--- config.mk ---
export PLATFORM = ihp-sg13g2
export DESIGN_NAME = mem_bus_initiator
export DESIGN_NICKNAME = d
export VERILOG_FILES = /design/src/rtl/mem_if_pkg.sv /design/src/rtl/mem_timeout_ctr.sv /design/src/rtl/mem_bus_initiator.sv
export SDC_FILE = /design/constraint.sdc
export NUM_CORES = 1
export LEC_CHECK = 0
export BUFFER_PORTS_ARGS = -buffer_cell sg13g2_buf_2
export CAP_MARGIN = 20
export CORE_MARGIN = 24
export CORE_UTILIZATION = 44
export DETAILED_ROUTE_END_ITERATION = 10
export PLACE_DENSITY_LB_ADDON = 0.25
export REMOVE_ABC_BUFFERS = 1
export SYNTH_ARGS = -nofsm -noshare
export SYNTH_HDL_FRONTEND = slang
export SYNTH_SLANG_ARGS = --single-unit
--- constraint.sdc ---
create_clock -name clk_i -period 0.9 [get_ports clk_i]
set_input_delay 0.18 -clock clk_i [delete_from_list [all_inputs] [get_ports clk_i]]
set_output_delay 0.18 -clock clk_i [all_outputs]
set_load 0.01 [all_outputs]
--- src/rtl/mem_if_pkg.sv ---
// Shared definitions for the memory_if initiator.
//   state_e          : initiator FSM states (IDLE / ACCESS / DONE)
//   DEF_*            : default bus geometry and timeout
//   addr_in_range()  : local address check against the populated word count
package mem_if_pkg;

    typedef enum logic [1:0] {
        ST_IDLE   = 2'd0,
        ST_ACCESS = 2'd1,
        ST_DONE   = 2'd2
    } state_e;

    localparam int unsigned DEF_ADDR_WIDTH = 4;
    localparam int unsigned DEF_DATA_WIDTH = 32;
    localparam int unsigned DEF_MEM_SIZE   = 16;
    localparam int unsigned DEF_TIMEOUT    = 15;

    function automatic logic addr_in_range(input logic [31:0] addr,
                                           input int unsigned mem_size);
        return (addr < mem_size);
    endfunction

endpackage

--- src/rtl/mem_timeout_ctr.sv ---
// Access-cycle counter for the memory_if initiator.
//   clk_i, reset_ni : clock, async active-low reset
//   clear_i         : force count to zero (has priority over enable_i)
//   enable_i        : count one more access cycle (saturates at TIMEOUT)
//   expired_o       : the current cycle is the TIMEOUT-th access cycle, so a
//                     missing response at the next edge ends the access
module mem_timeout_ctr #(
    parameter int unsigned TIMEOUT = 15
) (
    input  logic clk_i,
    input  logic reset_ni,
    input  logic clear_i,
    input  logic enable_i,
    output logic expired_o
);

    localparam int unsigned CW = $clog2(TIMEOUT + 1);

    logic [CW-1:0] cnt_q;
    logic [CW-1:0] cnt_d;

    always_comb begin
        cnt_d = cnt_q;
        if (clear_i) begin
            cnt_d = '0;
        end else if (enable_i && (cnt_q != CW'(TIMEOUT))) begin
            cnt_d = cnt_q + 1'b1;
        end
    end

    always_ff @(posedge clk_i or negedge reset_ni) begin
        if (!reset_ni) begin
            cnt_q <= '0;
        end else begin
            cnt_q <= cnt_d;
        end
    end

    // cnt_q holds the number of completed access cycles, so the TIMEOUT-th
    // cycle is the one where cnt_q == TIMEOUT-1.
    assign expired_o = (cnt_q >= CW'(TIMEOUT - 1));

endmodule

--- src/rtl/mem_bus_initiator.sv ---
// Initiator end of memory_if: one outstanding single-beat command at a time.
//   clk_i, reset_ni          : clock, async active-low reset
//   cmd_valid_i/cmd_ready_o  : client command handshake
//   cmd_wr_i, cmd_addr_i,
//   cmd_wdata_i              : command (1 = write), address, write data
//   rsp_valid_o              : one-cycle completion pulse
//   rsp_err_o                : timeout or out-of-range, qualifies rsp_valid_o
//   rsp_rdata_o              : read data (reads without error)
//   mem_wr_o, mem_rd_o,
//   mem_addr_o, mem_wdata_o  : memory_if strobes, address and write data
//   mem_rdata_i,
//   mem_response_i           : memory_if read data and transfer-complete
//
// state  | meaning
// IDLE   | ready for a command, bus strobes low
// ACCESS | one strobe held high, waiting for response or timeout
// DONE   | rsp_valid pulse, bus idle for one cycle before next command
module mem_bus_initiator
    import mem_if_pkg::*;
#(
    parameter int unsigned ADDR_WIDTH = DEF_ADDR_WIDTH,
    parameter int unsigned DATA_WIDTH = DEF_DATA_WIDTH,
    parameter int unsigned MEM_SIZE   = DEF_MEM_SIZE,
    parameter int unsigned TIMEOUT    = DEF_TIMEOUT
) (
    input  logic                  clk_i,
    input  logic                  reset_ni,
    input  logic                  cmd_valid_i,
    output logic                  cmd_ready_o,
    input  logic                  cmd_wr_i,
    input  logic [ADDR_WIDTH-1:0] cmd_addr_i,
    input  logic [DATA_WIDTH-1:0] cmd_wdata_i,
    output logic                  rsp_valid_o,
    output logic                  rsp_err_o,
    output logic [DATA_WIDTH-1:0] rsp_rdata_o,
    output logic                  mem_wr_o,
    output logic                  mem_rd_o,
    output logic [ADDR_WIDTH-1:0] mem_addr_o,
    output logic [DATA_WIDTH-1:0] mem_wdata_o,
    input  logic [DATA_WIDTH-1:0] mem_rdata_i,
    input  logic                  mem_response_i
);

    state_e                  state_q;
    logic                    wr_q;
    logic [ADDR_WIDTH-1:0]   addr_q;
    logic [DATA_WIDTH-1:0]   wdata_q;
    logic                    cmd_ready_q;
    logic                    mem_wr_q;
    logic                    mem_rd_q;
    logic                    rsp_valid_q;
    logic                    rsp_err_q;
    logic [DATA_WIDTH-1:0]   rsp_rdata_q;
    logic                    expired;
    logic                    in_range;

    assign in_range = addr_in_range(32'(cmd_addr_i), MEM_SIZE);

    mem_timeout_ctr #(
        .TIMEOUT (TIMEOUT)
    ) u_timeout_ctr (
        .clk_i     (clk_i),
        .reset_ni  (reset_ni),
        .clear_i   (state_q != ST_ACCESS),
        .enable_i  (state_q == ST_ACCESS),
        .expired_o (expired)
    );

    always_ff @(posedge clk_i or negedge reset_ni) begin
        if (!reset_ni) begin
            state_q     <= ST_IDLE;
            wr_q        <= 1'b0;
            addr_q      <= '0;
            wdata_q     <= '0;
            cmd_ready_q <= 1'b0;
            mem_wr_q    <= 1'b0;
            mem_rd_q    <= 1'b0;
            rsp_valid_q <= 1'b0;
            rsp_err_q   <= 1'b0;
            rsp_rdata_q <= '0;
        end else begin
            case (state_q)
                ST_IDLE: begin
                    rsp_valid_q <= 1'b0;
                    rsp_err_q   <= 1'b0;
                    // cmd_ready stays low for the first cycle after reset
                    cmd_ready_q <= 1'b1;
                    if (cmd_valid_i && cmd_ready_q) begin
                        wr_q        <= cmd_wr_i;
                        addr_q      <= cmd_addr_i;
                        wdata_q     <= cmd_wdata_i;
                        cmd_ready_q <= 1'b0;
                        if (in_range) begin
                            state_q  <= ST_ACCESS;
                            mem_wr_q <= cmd_wr_i;
                            mem_rd_q <= !cmd_wr_i;
                        end else begin
                            // rejected locally: never touches the bus
                            state_q     <= ST_DONE;
                            rsp_valid_q <= 1'b1;
                            rsp_err_q   <= 1'b1;
                            rsp_rdata_q <= '0;
                        end
                    end
                end

                ST_ACCESS: begin
                    // response wins over a simultaneous timeout
                    if (mem_response_i) begin
                        state_q     <= ST_DONE;
                        mem_wr_q    <= 1'b0;
                        mem_rd_q    <= 1'b0;
                        rsp_valid_q <= 1'b1;
                        rsp_err_q   <= 1'b0;
                        rsp_rdata_q <= wr_q ? '0 : mem_rdata_i;
                    end else if (expired) begin
                        state_q     <= ST_DONE;
                        mem_wr_q    <= 1'b0;
                        mem_rd_q    <= 1'b0;
                        rsp_valid_q <= 1'b1;
                        rsp_err_q   <= 1'b1;
                        rsp_rdata_q <= '0;
                    end
                end

                ST_DONE: begin
                    state_q     <= ST_IDLE;
                    rsp_valid_q <= 1'b0;
                    rsp_err_q   <= 1'b0;
                    cmd_ready_q <= 1'b1;
                end

                default: begin
                    state_q     <= ST_IDLE;
                    mem_wr_q    <= 1'b0;
                    mem_rd_q    <= 1'b0;
                    rsp_valid_q <= 1'b0;
                    rsp_err_q   <= 1'b0;
                    cmd_ready_q <= 1'b0;
                end
            endcase
        end
    end

    assign cmd_ready_o = cmd_ready_q;
    assign rsp_valid_o = rsp_valid_q;
    assign rsp_err_o   = rsp_err_q;
    assign rsp_rdata_o = rsp_rdata_q;
    assign mem_wr_o    = mem_wr_q;
    assign mem_rd_o    = mem_rd_q;
    assign mem_addr_o  = addr_q;
    assign mem_wdata_o = wdata_q;

endmodule

--- ihp-sg13g2_excerpts/config.mk ---
# Some lines of ihp-sg13g2/config.mk
# The design's config.mk overrides what is set with ?=.
export DONT_USE_CELLS += \
sg13g2_lgcp_1 \
sg13g2_sighold \
sg13g2_slgcp_1 \
sg13g2_dfrbp_2
export IO_PLACER_V ?= Metal2
export IO_PLACER_H ?= Metal3
export MIN_ROUTING_LAYER    ?= Metal2
export MAX_ROUTING_LAYER    ?= Metal5
--- ihp-sg13g2_excerpts/tech.lef ---
# Some lines of ihp-sg13g2/lef/sg13g2_tech.lef
LAYER Metal1
  TYPE ROUTING ;
  DIRECTION HORIZONTAL ;
  PITCH 0.42 ;
  WIDTH 0.16 ;
END Metal1
LAYER Metal2
  TYPE ROUTING ;
  DIRECTION VERTICAL ;
  PITCH 0.48 ;
  WIDTH 0.20 ;
END Metal2
LAYER Metal3
  TYPE ROUTING ;
  DIRECTION HORIZONTAL ;
  PITCH 0.42 ;
  WIDTH 0.20 ;
END Metal3
LAYER Metal4
  TYPE ROUTING ;
  DIRECTION VERTICAL ;
  PITCH 0.48 ;
  WIDTH 0.20 ;
END Metal4
LAYER Metal5
  TYPE ROUTING ;
  DIRECTION HORIZONTAL ;
  PITCH 0.42 ;
  WIDTH 0.20 ;
END Metal5
# Some lines of ihp-sg13g2/lef/sg13g2_stdcell.lef
SITE CoreSite
  CLASS CORE ;
  SIZE 0.48 BY 3.78 ;
END CoreSite
--- ihp-sg13g2_excerpts/setRC.tcl ---
# Some lines of ihp-sg13g2/setRC.tcl
# Resistance in kohm and capacitance in pF, per um of wire. Final timing uses extracted values instead.
set_layer_rc -layer Metal2 -resistance 2.53519E-03 -capacitance 1.69121E-04
set_layer_rc -layer Metal3 -resistance 1.54329E-03 -capacitance 1.82832E-04
set_layer_rc -layer Metal4 -resistance 6.31424E-04 -capacitance 1.66454E-04
set_layer_rc -layer Metal5 -resistance 6.84051E-04 -capacitance 8.57431E-05
set_wire_rc -signal -resistance 2.07259E-03 -capacitance 1.73072E-04
set_wire_rc -clock -resistance 2.48603E-03 -capacitance 1.44812E-04
--- ihp-sg13g2_excerpts/cells.lib ---
/* Excerpt of the cell library that the flow read, with its values unchanged. It holds, for a
   selection of cell families, the type with the most total area after synthesis of run 1. Some
   cells of the worst setup path after synthesis of run 1 are included. Some of that path's arcs
   have their delay table, with only the index points near the path's slews and loads. Other cells,
   attributes and tables are omitted. */
/* ihp-sg13g2/lib/sg13g2_stdcell_typ_1p20V_25C.lib */
library (sg13g2_stdcell_typ_1p20V_25C) {
  delay_model : table_lookup;
  capacitive_load_unit (1,pf);
  leakage_power_unit : "1pW";
  time_unit : "1ns";
  voltage_unit : "1V";
  nom_temperature : 25;
  nom_voltage : 1.2;
  operating_conditions (sg13g2_stdcell_typ_1p20V_25C) {
    process : 1;
    temperature : 25;
    voltage : 1.2;
  }
  lu_table_template (TIMING_DELAY_7x7ds1) {
    variable_1 : input_net_transition;
    variable_2 : total_output_net_capacitance;
  }
  cell (sg13g2_buf_8) {
    area : 23.5872;
    pin (X) {
      direction : "output";
      function : "A";
      timing () {
        related_pin : "A";
        timing_sense : positive_unate;
        timing_type : combinational;
        cell_rise (TIMING_DELAY_7x7ds1) {
          index_1 ("0.0186, 0.0966");
          index_2 ("0.001, 0.1872");
          values ( \
            "0.0558704, 0.128711", \
            "0.0936785, 0.167695" \
          );
        }
      }
    }
    pin (A) {
      direction : "input";
      capacitance : 0.00856578;
    }
  }
  cell (sg13g2_dfrbpq_1) {
    area : 48.9888;
    cell_leakage_power : 510.516;
    pin (Q) {
      direction : "output";
      function : "IQ";
      timing () {
        related_pin : "CLK";
        timing_sense : non_unate;
        timing_type : rising_edge;
        cell_rise (TIMING_DELAY_7x7ds1) {
          index_1 ("0.0186, 0.0966, 0.174");
          index_2 ("0.001, 0.0234, 0.039");
          values ( \
            "0.156312, 0.221556, 0.264872", \
            "0.193883, 0.259702, 0.303134", \
            "0.219552, 0.28525, 0.328671" \
          );
        }
      }
    }
    pin (CLK) {
      direction : "input";
      capacitance : 0.00276968;
    }
    pin (D) {
      direction : "input";
      capacitance : 0.00141962;
    }
    pin (RESET_B) {
      direction : "input";
      capacitance : 0.00508666;
    }
    ff (IQ,IQN) {
      clear : "RESET_B'";
      clocked_on : "CLK";
      next_state : "D";
    }
  }
  cell (sg13g2_inv_1) {
    area : 5.4432;
    cell_leakage_power : 63.0032;
    pin (Y) {
      direction : "output";
      function : "!(A)";
    }
    pin (A) {
      direction : "input";
      capacitance : 0.00286745;
    }
  }
  cell (sg13g2_mux2_1) {
    area : 18.144;
    cell_leakage_power : 246.339;
    pin (X) {
      direction : "output";
      function : "(!S*A0)+(S*A1)";
    }
    pin (A0) {
      direction : "input";
      capacitance : 0.00278055;
    }
    pin (A1) {
      direction : "input";
      capacitance : 0.00288461;
    }
    pin (S) {
      direction : "input";
      capacitance : 0.00505031;
    }
  }
  cell (sg13g2_nand3_1) {
    area : 9.072;
    cell_leakage_power : 87.1848;
    pin (Y) {
      direction : "output";
      function : "!(A*B*C)";
    }
    pin (A) {
      direction : "input";
      capacitance : 0.00287977;
    }
    pin (B) {
      direction : "input";
      capacitance : 0.00300949;
    }
    pin (C) {
      direction : "input";
      capacitance : 0.00297917;
    }
  }
  cell (sg13g2_nand3b_1) {
    area : 12.7008;
    pin (Y) {
      direction : "output";
      function : "!(!A_N*B*C)";
      timing () {
        related_pin : "C";
        timing_sense : negative_unate;
        timing_type : combinational;
        cell_fall (TIMING_DELAY_7x7ds1) {
          index_1 ("0.0186, 0.0966");
          index_2 ("0.001, 0.0234, 0.039");
          values ( \
            "0.0602347, 0.196311, 0.289526", \
            "0.0852217, 0.226951, 0.320666" \
          );
        }
      }
    }
    pin (A_N) {
      direction : "input";
      capacitance : 0.00222256;
    }
    pin (B) {
      direction : "input";
      capacitance : 0.00297309;
    }
    pin (C) {
      direction : "input";
      capacitance : 0.00298984;
    }
  }
  cell (sg13g2_nor2_2) {
    area : 10.8864;
    pin (Y) {
      direction : "output";
      function : "!(A+B)";
      timing () {
        related_pin : "B";
        timing_sense : negative_unate;
        timing_type : combinational;
        cell_rise (TIMING_DELAY_7x7ds1) {
          index_1 ("0.0966, 0.174, 0.3294");
          index_2 ("0.001, 0.0234");
          values ( \
            "0.0515849, 0.133242", \
            "0.062146, 0.161613", \
            "0.0767924, 0.204997" \
          );
        }
      }
    }
    pin (A) {
      direction : "input";
      capacitance : 0.00580332;
    }
    pin (B) {
      direction : "input";
      capacitance : 0.00560432;
    }
  }
  cell (sg13g2_o21ai_1) {
    area : 9.072;
    cell_leakage_power : 126.64;
    pin (Y) {
      direction : "output";
      function : "!((A1+A2)*B1)";
    }
    pin (A1) {
      direction : "input";
      capacitance : 0.00337155;
    }
    pin (A2) {
      direction : "input";
      capacitance : 0.0033406;
    }
    pin (B1) {
      direction : "input";
      capacitance : 0.00320963;
    }
  }
}
Yosys cells after proc, flatten, opt, wreduce, memory -nomap -nowiden:

Index checks and enable logic that the tools add are counted.

* bits of input ports: 73
* output and inout bits: 73
* bits in registers: 80

* equal/unequal tests: 6
* magnitude comparators: 1
* multiplexer cells: 22
* reductions and logical operators: 10
* bitwise logic cells: 1
* add/subtract/negate cells: 1

Operator list (count)
* 2-to-1 mux 32 bit: 3
* 2-to-1 mux 1 bit: 10
* one-hot mux 1 bit (3 select lines): 3
* 2-to-1 mux 4 bit: 2
* 2-to-1 mux 2 bit: 3
* AND reduction 2 bit: 3
* adder 4 x 1 -> 4 bit (second input constant): 1
* greater-or-equal comparator 4 bit (second input constant): 1
* != test 4 bit (second input constant): 1
* one-hot mux 2 bit (2 select lines): 1
* nonzero test 2 bit: 2
* != test 3 bit (second input constant): 1
* AND reduction 3 bit: 1
* equality test 2 x 1 -> 1 bit (second input constant): 1
* equality test 2 bit (second input constant): 1
* logical AND 1 bit: 2
* zero test 2 bit: 1
* != test 2 x 1 -> 1 bit (second input constant): 1
* != test 2 bit (second input constant): 1
* zero test 1 bit: 1
* NOT 1 bit: 1

Longest topological paths before layout:

Gate-level depths: netlist of run 1.

* depth in word-level cells: 4
* gate-level depth with buffers: 5

Modules after synthesis:

From an unflattened synthesis of run 1, not the netlist that was laid out.

* cell total of the unflattened synthesis: 231
* area, all modules: 6002.0 um2

By module, submodules not included
* mem_bus_initiator: sequential area each 3723.1 um2, cells each 211, area each 5655.5 um2, times used 1
* mem_timeout_ctr: sequential area each 196.0 um2, cells each 20, area each 346.6 um2, times used 1

Worst setup path after synthesis of run 1:

OpenSTA, ideal clock, no wires.

* kind: flip-flop to flip-flop
* start: register cmd_ready_q, in the netlist cmd_ready_o
* end: register wdata_q[20], in the netlist mem_wdata_o[20]
* stages on the path, launching flop included: 6
* slack: -0.045 ns
* arrival time: 0.824 ns
* buffers on the path: 2
* data required time: 0.778 ns
* setup time: 0.122 ns
* path through: dfrbpq_1 > nand3b_1 > nor2_2 > buf_8 > buf_8 > mux2_1

* longest elaborated chain between the ends: 2

Ends and longest elaborated chain
* from (decl): line mem_bus_initiator.sv:48 `logic cmd_ready_q;`
* from (signal assigned): line mem_bus_initiator.sv:75 `cmd_ready_q <= 1'b0;`
* from (signal assigned): line mem_bus_initiator.sv:87 `cmd_ready_q <= 1'b1;`
* from (signal assigned): line mem_bus_initiator.sv:92 `cmd_ready_q <= 1'b0;`
* logical AND 1 bit: line mem_bus_initiator.sv:88 `if (cmd_valid_i && cmd_ready_q) begin`
* AND reduction 2 bit (no line)
* to (signal assigned): line mem_bus_initiator.sv:91 `wdata_q <= cmd_wdata_i;`
* to (decl): line mem_bus_initiator.sv:47 `logic [DATA_WIDTH-1:0] wdata_q;`

Every way passes these cells.
A chain may end at the register's enable or synchronous reset.

Worst setup path after layout of run 1:

* start: register state_q[1]
* end: register wdata_q[0], in the netlist mem_wdata_o[0]

* longest elaborated chain between the ends: 2

Ends and longest elaborated chain
* from (decl): line mem_bus_initiator.sv:44 `state_e state_q;`
* from (signal assigned): line mem_bus_initiator.sv:71 `state_q <= ST_IDLE;`
* from (signal assigned): line mem_bus_initiator.sv:94 `state_q <= ST_ACCESS;`
* from (signal assigned): line mem_bus_initiator.sv:99 `state_q <= ST_DONE;`
* zero test 2 bit: line mem_bus_initiator.sv:82 `case (state_q)`
* AND reduction 2 bit (no line)

Every way passes these cells.

The excerpt's cells in the synthesized netlist of run 1:

Cells by type
* dfrbpq_1: count 80, total area 3919.1 um2
* mux2_1: count 41, total area 743.9 um2
* o21ai_1: count 34, total area 308.4 um2
* nand3_1: count 33, total area 299.4 um2
* inv_1: count 35, total area 190.5 um2
* buf_8: count 5, total area 117.9 um2
* nand3b_1: count 1, total area 12.7 um2
* nor2_2: count 1, total area 10.9 um2
* types not in the excerpt (13): count 31, total area 277.6 um2
* total: count 261, total area 5880.5 um2

Cell delays on the worst setup path before layout of run 1:

OpenSTA, ideal clock, no wires.

* kind: flip-flop to flip-flop
* launch clock arrival: 0.0000 ns

Arc by arc
* dfrbpq_1: timing arc CLK->Q, transitions rise->rise, input transition 0.0000 ns, fanout 3, output load 0.0162 pF, cell delay 0.1917 ns
* nand3b_1: timing arc C->Y, transitions rise->fall, input transition 0.0757 ns, fanout 3, output load 0.0155 pF, cell delay 0.1691 ns
* nor2_2: timing arc B->Y, transitions fall->rise, input transition 0.1533 ns, fanout 3, output load 0.0140 pF, cell delay 0.1144 ns
* buf_8: timing arc A->X, transitions rise->rise, input transition 0.0965 ns, fanout 10, output load 0.0546 pF, cell delay 0.1149 ns
* buf_8: timing arc A->X, transitions rise->rise, input transition 0.0432 ns, fanout 10, output load 0.0464 pF, cell delay 0.0857 ns
* mux2_1: timing arc S->X, transitions rise->fall, input transition 0.0373 ns, fanout 1, output load 0.0014 pF, cell delay 0.1479 ns

* arrival time: 0.8237 ns
* data required time: 0.7782 ns
* slack: -0.0455 ns

==> impl_metrics.toml, run 1 <==
[run_status]
status = "finished with violations"
violations = "fanout limit"

[logic_synthesis]
synth_top_area_cell = "dfrbpq_1"
synth_xor_area_frac = 0
synth_mux_area_frac = 0.127
syn_area_per_cell_um2 = 22.5
yosysWarnings = 1
yosys-top-cells-area = "dfrbpq_1 (67%), mux2_1 (13%), o21ai_1 (5.2%), nand3_1 (5.1%), inv_1 (3.2%)"
yosysSeqAreaShare = 0.666
synth.ff_latch_count = 80
synth.distinct_cells = 21
netlist.area_leader.share = 0.666
synth_comb_area_leader = "multiplexers"
synth_compound_area_frac = 0.0648
netlist_instances = 261
syn-cell-area_um2 = 5880
synth-simple-area-share = 0.0781

[global_route]
grt-ovfl-total = 0
grt_usage = 0.0704
gr-usage-metal4 = 0.00239
metal3_usage = 0.0970
metal2_usage = 0.194
grt_pass1_vias = 2755
grt_pass1_wl_um = 20100
grt_max_degree = 17
antenna_found_initial = 0
top_usage_layer = "Metal2"

[cells_and_area]
syn2layout_area_growth_pct = 43.1
fillers = 588
drive_gt1_frac = 0.421
insertedDiodeCount = 0
final_nets = 555
final_area_um2 = 8420

[critical_path]
crit_chain = "nand3b_1 -> nor2_2 -> buf_8 -> buf_2 -> mux2_1"
crit_buf_inv = 2
cp.required_ns = 1.11
crit_family = "simple AND/OR/NAND/NOR gates"
path_class = "register to register"
cpMaxStageDelayCell = "dfrbpq_1"
end_kind = "register"
cp-start-kind = "register"
critPathMaxFanout = 8
crit_path_max_incr_delay_ns = 0.17
reg2regPathDepth = 5
arrival_ns = 1.10
cp.depth = 5

[floorplanning]
ioPinCount = 146
die_x_um = 164
start_util = 0.466
core_area_um2 = 12600
die_height_um = 164
die_area_um2 = 26800
rows = 29
n_tap_cell = 0

[clock_network]
clk_pin_slew_ns = 0.03
numCtsBuffers = 17
cts_sinks = 80
clk_latency_ns = 0.33
htreeDepth = 4
cts_tree = "done"
cts.path.max_buffers = 2
cts_root_buf = "buf_4"

[routing]
wl_metal4_um = 304
routed_wl_um = 14000
wl_metal2_um = 8630
postRouteAntennaNets = 0
vias_per_cell = 5.33
vias = 2558
drc = 0
wire_per_inst_um = 29.3
first_pass_iters = 4
routed-wl-metal3_um = 5120
drtIter0Drc = 112

[sta]
rsz0062_at_grt = "yes"
max_freq_mhz = 1130
hold_viol = 0
finClkSkew_ns = 0.00453
finalMaxSlewViolations = 0
tightest_slew_ns = 0.200
timing.final.crit_share = 0.986
fin_crit_ns = 0.888
setup_viol = 0
hold_ws_ns = 0.00972
drv_fanout = 1
max_slew_margin = 0.920

[min_path]
worstHoldPathType = "input port to register"
hold_depth = 3

[placed_design]
dp_hpwl_um = 11400
io_buffers = 145
place.gp.congestion = 0.546
place_area_um2 = 7600

[power]
p_leak_uw = 0.337
vdd.ir_drop.worst_mv = 14.3
power_density_nw_per_um2 = 1690

[run]
max_cap_violations = 0
==> area by class of cell <==
cell class	count	area [µm²]	share of cell area
Multi-Input combinational cell	132	1600	0.191
Inverter	35	191	0.0226
Clock buffer	17	392	0.0466
Timing Repair Buffer	216	2310	0.274
Sequential cell	80	3920	0.466
==> final timing paths <==
check / slack [ns] / endpoint / start
worst max-delay path: 0.01 / mem_wdata_o[0] / state_q[1]
worst min-delay path: 0.01 / rsp_rdata_o[9] / mem_rdata_i[9]
worst max register to register: 0.01 / mem_wdata_o[0] / state_q[1]
worst min register to register: 0.29 / rsp_valid_o / rsp_valid_o
max in group asynchronous: 0.51 / rsp_rdata_o[31] / reset_ni
min in group asynchronous: 0.15 / mem_wdata_o[1] / reset_ni
==> timing repair <==
item	in CTS	in global routing
hold endpoints to repair	1	8
hold buffers	1	8
setup buffers	7	2
gates resized for setup	2	25
endpoints found under the setup margin	12	72
gates cloned	0	0
pin swaps	0	5
==> cells in the final DEF (no fill, tap or decap), drive strengths merged, types with 3 or more instances in the layout <==
| cell | netlist | routed |
|---|---|---|
| nor2 | 3 | 3 |
| nand3 | 33 | 33 |
| dlygate4sd3 | 0 | 9 |
| nor2b | 3 | 3 |
| nand2b | 3 | 3 |
| inv | 35 | 35 |
| mux2 | 41 | 41 |
| a21oi | 6 | 6 |
| o21ai | 34 | 34 |
| buf | 14 | 224 |
| and2 | 3 | 3 |
| dfrbpq | 80 | 80 |
==> metrics by stage <==
stage,TNS [ns],setup slack [ns],utilization,power [µW],instances
3_5_place_dp,-0.656,-0.0452,0.602,11800,446
4_1_cts,0,0.00000222,0.638,14000,471
3_3_place_gp,-0.139,-0.0200,0.602,11700,446
2_1_floorplan,-35.59,-0.527,-,9410,247
6_report,0,0.0123,0.666,14200,480
5_1_grt,-1.42,-0.0532,0.666,14900,480
==> flip-flops by register name, indices dropped and copies added, names as in the netlist <==
register / cells
u_timeout_ctr.cnt_q: 4
mem_addr_o: 4
state_q: 2
rsp_rdata_o: 32
rsp_err_o: 1
mem_wdata_o: 32
mem_wr_o: 1
wr_q: 1
rsp_valid_o: 1
cmd_ready_o: 1
mem_rd_o: 1
==> report_power, final <==
part           internal, µW  total [µW]  switching (µW)
Sequential             7120        7680             557
Clock                  1340        2200             860
Combinational          2430        4310            1880
Total                 10900       14200            3300
==> cells by family after synthesis <==
logic type,count (synthesis)
mux,41
compound gates,41
simple gates,50
flops,80
buf+inv,49
==> metal layers <==
layer | up-vias | part of all wire
Metal1 | 1383 | -
Metal2 | 1121 | 0.61
Metal3 | 54 | 0.36
Metal4 | 0 | 0.022
Metal5 | - | 0
==> tightest hold or removal path, stage by stage <==
cell	delay [ns]
buf_2	0.06
nand3_1	0.03
o21ai_1	0.04
==> synthesized netlist by cell type (all sizes together) <==
cell type  instances
nand2              1
a21o               1
nor3               1
nand3b             1
dfrbpq            80
and2               3
nor2b              3
buf               14
nand4              1
o21ai             34
inv               35
nand3             33
nor2               3
and3               1
nand2b             3
mux2              41
a21oi              6
Power figures use the tool's default switching activity.
==> run 2: changes to the inputs <==
Settings changed: ABC_AREA set to 1, CORE_MARGIN 24 to 20, CORE_UTILIZATION 44 to 45.
==> impl_metrics.toml, run 2 <==
[sta]
max_slew_margin = 0.915
max_freq_mhz = 1070
finClkSkew_ns = 0.00480
hold_ws_ns = 0.0125
setup_viol = 53
drv_fanout = 1
timing.final.crit_share = 1.04
finalWorstSetupSlack_ns = -0.0367
finalMaxSlewViolations = 0
rsz0062_at_grt = "yes"
fin_crit_ns = 0.937
hold_viol = 0
tightest_slew_ns = 0.213

[logic_synthesis]
yosysSeqAreaShare = 0.617
synth_top_area_cell = "dfrbpq_1"
synth.distinct_cells = 16
netlist.area_leader.share = 0.617
synth.ff_latch_count = 80
yosysMostFrequentCell = "dfrbpq_1"
syn-cell-area_um2 = 6360
synth_top_flop_cell = "dfrbpq_1"
netlist_instances = 346
yosysWarnings = 1
syn_area_per_cell_um2 = 18.4
yosys-top-cells-area = "dfrbpq_1 (62%), nand2_2 (9.9%), o21ai_1 (6.0%), nand2_1 (5.9%), nand4_1 (5.5%)"
synthTopCellsByCount = "dfrbpq_1 (80), nand2_2 (58), nand2_1 (52)"

[cells_and_area]
final_nets = 662
fillers = 593
final_cells = 587
final_area_um2 = 9600
insertedDiodeCount = 0
drive_gt1_frac = 0.514
mostFrequentLayoutCells = "buf_2 (159), nand2_2 (82), dfrbpq_1 (77)"
mostFrequentLayoutCell = "buf_2"
syn2layout_area_growth_pct = 51.0

[power]
power_density_nw_per_um2 = 1520
power_uw = 14600
p_int_uw = 10800
comb_power_share = 0.355
swShare = 0.256
switching_power_uw = 3730
vdd.ir_drop.worst_mv = 31.7
clockPowerShare = 0.152
p_leak_uw = 0.337
pwr-share-seq = 0.493

[global_route]
grt_max_degree = 17
grt-ovfl-total = 0
grt_usage = 0.0783
grt_pass1_wl_um = 22100
antenna_found_initial = 0
grt_pass1_vias = 3313

[run_status]
violations = "fanout limit, setup timing"
status = "finished with violations"

[routing]
vias = 3132
drtIter0Drc = 140
drc = 0
postRouteAntennaNets = 0
first_pass_iters = 4
wire_per_inst_um = 27.4
vias_per_cell = 5.34
routed_wl_um = 16100

[critical_path]
cp-start-kind = "register"
cp.required_ns = 1.11
r2r_slack_ns = -0.04
path_common_cell = "nand2_2"
cpMaxStageDelayCell = "dfrbpq_2"
crit_path_max_incr_delay_ns = 0.19
arrival_ns = 1.15
path_class = "register to register"
critPathMaxFanout = 8
end_kind = "register"
crit_chain = "buf_1 -> nor3_2 -> nand2_2 -> nand2_2 -> buf_8 -> nand2_2 -> nand2_2"

[floorplanning]
die_area_um2 = 25200
ioPinCount = 146
start_util = 0.473
die_height_um = 159
die_x_um = 159
n_tap_cell = 0
rows = 30
core_area_um2 = 13400

[clock_network]
clk_latency_ns = 0.33
cts_root_buf = "buf_4"
clk_pin_slew_ns = 0.03
cts.path.max_buffers = 2
cts_tree = "done"
htreeDepth = 4
cts_sinks = 80
numCtsBuffers = 17

[placed_design]
dp_hpwl_um = 11700
io_buffers = 145
dpl.cell_count = 537
dp_slack_ns = -0.355
place.gp.congestion = 0.583
place_area_um2 = 8200

[min_path]
worstHoldPathType = "input port to register"

[run]
max_cap_violations = 0
-- run 2: cell types whose count changed in the layout (fill, tap and decap cells not counted), sizes merged, moves of 8 or more --
| cell | previous run | this run |
|---|---|---|
| o21ai | 34 | 42 |
| nand2 | 1 | 110 |
| nand3 | 33 | 2 |
| nand4 | 1 | 32 |
| inv | 35 | 47 |
| buf | 224 | 242 |
| mux2 | 41 | 0 |
| dlygate4sd3 | 9 | 21 |
-- run 2: final timing paths --
kind	from	end	cells past startpoint
worst max register to register	state_q[1]	rsp_rdata_o[13]	7
min in group asynchronous	reset_ni	rsp_rdata_o[5]	2
worst min register to register	rsp_rdata_o[29]	rsp_rdata_o[29]	2
worst max-delay path	state_q[1]	rsp_rdata_o[13]	7
worst min-delay path	cmd_wdata_i[3]	mem_wdata_o[3]	3
max in group asynchronous	reset_ni	mem_wdata_o[23]	3
-- run 2: power by group through the flow --
stage               logic [µW]  clock network [µW]  registers [µW]
floorplan                 1390                   0            7340
global placement          3930                   0            7170
detailed placement        4060                   0            7170
CTS                       4400                2260            7150
global route              5570                2400            7270
finish                    5170                2210            7170
-- run 2: layer usage --
layer | vias up | global-route usage | wire (µm)
Metal5 | - | 0 | 18
Metal4 | 2 | 0 | 157
Metal3 | 42 | 0.136 | 7380
Metal2 | 1426 | 0.182 | 8530
Metal1 | 1662 | - | -
-- run 2: stage by stage --
| stage | utilization | TNS (ns) |
|---|---|---|
| after floorplan | - | -58.70 |
| after global placement | 0.608 | -0.282 |
| after detailed placement | 0.610 | -3.69 |
| after CTS | 0.664 | -0.913 |
| after global routing | 0.714 | -5.58 |
| final | 0.714 | -0.894 |
-- run 2: cell families after synthesis --
family	share of synthesized area
buffers and inverters	0.0905
AOI/OAI and AO/OA	0.0657
DFF	0.617
and+or+nand+nor	0.227
-- run 2: what timing repair did --
item                                   CTS  global route
setup buffers                            6             8
setup endpoints to repair               40            74
gates cloned                             0             0
pin swaps                                1             3
hold buffers                             8            13
resized for setup                       23            47
endpoints found under the hold margin    8            13
-- run 2: critical path: cells and delay by family, from the launching register on --
family / cells / cell delay [ns]
and+or+nand+nor: 5 / 0.40
DFF: 1 / 0.19
buffers and inverters: 2 / 0.21
-- run 2: final cells by class --
type                            instances  area, µm²  share of cell area
Multi-Input combinational cell        197       1950               0.203
Inverter                               47        261              0.0272
Timing Repair Buffer                  246       3070               0.320
Sequential cell                        80       3920               0.409
Clock buffer                           17        392              0.0408
==> run 3: changes to the inputs <==
Settings changed: CORE_ASPECT_RATIO set to 2.
==> impl_metrics.toml, run 3 (synthesized netlist as in run 2, its figures left out) <==
[sta]
drv_fanout = 1
max_slew_margin = 0.931
hold_ws_ns = 0.0471
timing.final.crit_share = 1.03
tightest_slew_ns = 0.173
finalMaxSlewViolations = 0
hold_viol = 0
finalWorstSetupSlack_ns = -0.0241
fin_crit_ns = 0.924
finClkSkew_ns = 0.00894
setup_viol = 14
rsz0062_at_grt = "yes"
max_freq_mhz = 1080

[placed_design]
dp_hpwl_um = 11800
io_buffers = 145
dp_slack_ns = -0.146
dpl.cell_count = 533
place.gp.congestion = 0.571

[clock_network]
htreeDepth = 4
clk_pin_slew_ns = 0.03
cts_root_buf = "buf_8"
cts_hold_buf = 0
clk_latency_ns = 0.30
cts_tree = "done"
cts_sinks = 80
cts.path.max_buffers = 2
numCtsBuffers = 17

[cells_and_area]
final_nets = 630
mostFrequentLayoutCell = "buf_2"
drive_gt1_frac = 0.541
syn2layout_area_growth_pct = 48.3
mostFrequentLayoutCells = "buf_2 (159), nand2_2 (87), dfrbpq_1 (79)"
final_cells = 555
insertedDiodeCount = 0

[critical_path]
crit_buf_inv = 3
cp.depth = 7
crit_path_start = "state_q[1]"
crit_family = "simple AND/OR/NAND/NOR gates"
arrival_ns = 1.08
path_class = "register to register"
r2r_end = "mem_wdata_o[4]"
path_common_cell = "buf_8"
cpMaxStageDelayCell = "dfrbpq_2"
r2r_slack_ns = -0.02
r2r_start = "state_q[1]"
reg2regPathDepth = 7
crit_chain = "inv_2 -> nand3_1 -> nor2_2 -> buf_8 -> buf_8 -> nand2_2 -> o21ai_1"
crit_path_max_incr_delay_ns = 0.19
cp-start-kind = "register"
cp.required_ns = 1.06
endpoint = "mem_wdata_o[4]"
critPathMaxFanout = 7
end_kind = "register"

[routing]
drc = 0
vias_per_cell = 5.25
routed-wl-metal3_um = 5990
wl_metal2_um = 8490
first_pass_iters = 4
wl_metal4_um = 123
wire_per_inst_um = 26.3
routed_wl_um = 14600
vias = 2911
postRouteAntennaNets = 0
drtIter0Drc = 104

[global_route]
antenna_found_initial = 0
grt_usage = 0.0781
grt_pass1_wl_um = 21500
grt_pass1_vias = 3048
grt_max_degree = 17
grt-ovfl-total = 0

[run_status]
status = "finished with violations"
violations = "fanout limit, setup timing"

[min_path]
hold_start = "cmd_wdata_i[8]"
worstHoldPathType = "input port to register"

[floorplanning]
ioPinCount = 146
die_area_um2 = 25800
die_height_um = 208
core_area_um2 = 13600
die_x_um = 124
rows = 43
start_util = 0.468
n_tap_cell = 0

[power]
vdd.ir_drop.worst_mv = 17.2
switching_power_uw = 3740
p_int_uw = 11900
p_leak_uw = 0.352
clockPowerShare = 0.239
power_density_nw_per_um2 = 1650
power_uw = 15600
pwr-share-seq = 0.457
comb_power_share = 0.303
swShare = 0.240

[run]
max_cap_violations = 0
## run 3: changes by cell type in the layout (fill, tap and decap cells not counted), moves of 5 or more
cell | previous run | this run
buf_1 | 31 | 23
buf_16 | 12 | 24
buf_8 | 36 | 24
dlygate4sd3_1 | 21 | 0
nand2_1 | 28 | 23
nand2_2 | 82 | 87
## run 3: how the worst min path moves through the flow
stage	endpoint	cells past startpoint
6_report	mem_wdata_o[8]	3
5_1_grt	mem_wdata_o[8]	3
4_1_cts	mem_wdata_o[23]	3
3_5_place_dp	rsp_rdata_o[24]	2
3_3_place_gp	rsp_rdata_o[3]	2
2_1_floorplan	u_timeout_ctr.cnt_q[0]	1
## run 3: power by group through the flow
stage	registers, µW	logic, µW	clock network, µW
2_1_floorplan	7340	1390	0
4_1_cts	7150	4370	3790
6_report	7130	4730	3730
3_5_place_dp	7160	3900	0
3_3_place_gp	7130	3790	0
5_1_grt	7230	5140	3920
## run 3: worst reg2reg max path, delay by kind of cell, from the launching register on
kind,cells,stage delay [ns]
buffers and inverters,3,0.27
flip-flops,1,0.19
AO/OA/AOI/OAI,1,0.05
AND/OR/NAND/NOR,3,0.28
## run 3: timing repair
action,CTS,global route
hold endpoints to repair,0,0
setup endpoints to repair,62,73
pin swaps,2,6
setup buffers,4,3
gates resized for setup,39,30
## run 3: per-stage QoR
step | utilization | TNS (ns) | instance area (µm²)
finish | 0.694 | -0.105 | 9430
global placement | 0.596 | -1.06 | 8090
detailed placement | 0.597 | -4.16 | 8100
floorplan | - | -58.70 | 6040
global route | 0.694 | -2.62 | 9430
CTS | 0.676 | -0.484 | 9170
## run 3: final cells by class
| cell class | instances | area (µm²) |
|---|---|---|
| inverters | 47 | 258 |
| multi-input cells | 197 | 1970 |
| repair buffers | 214 | 2530 |
| fillers | 623 | 4150 |
| flip-flops and latches | 80 | 3920 |
| clock buffers | 17 | 749 |
## run 3: metal layers
metal	track usage	vias up	part of all wire
Metal3	0.113	35	0.41
Metal4	0	0	0.0084
Metal1	-	1595	-
Metal5	0	-	0
Metal2	0.213	1281	0.58
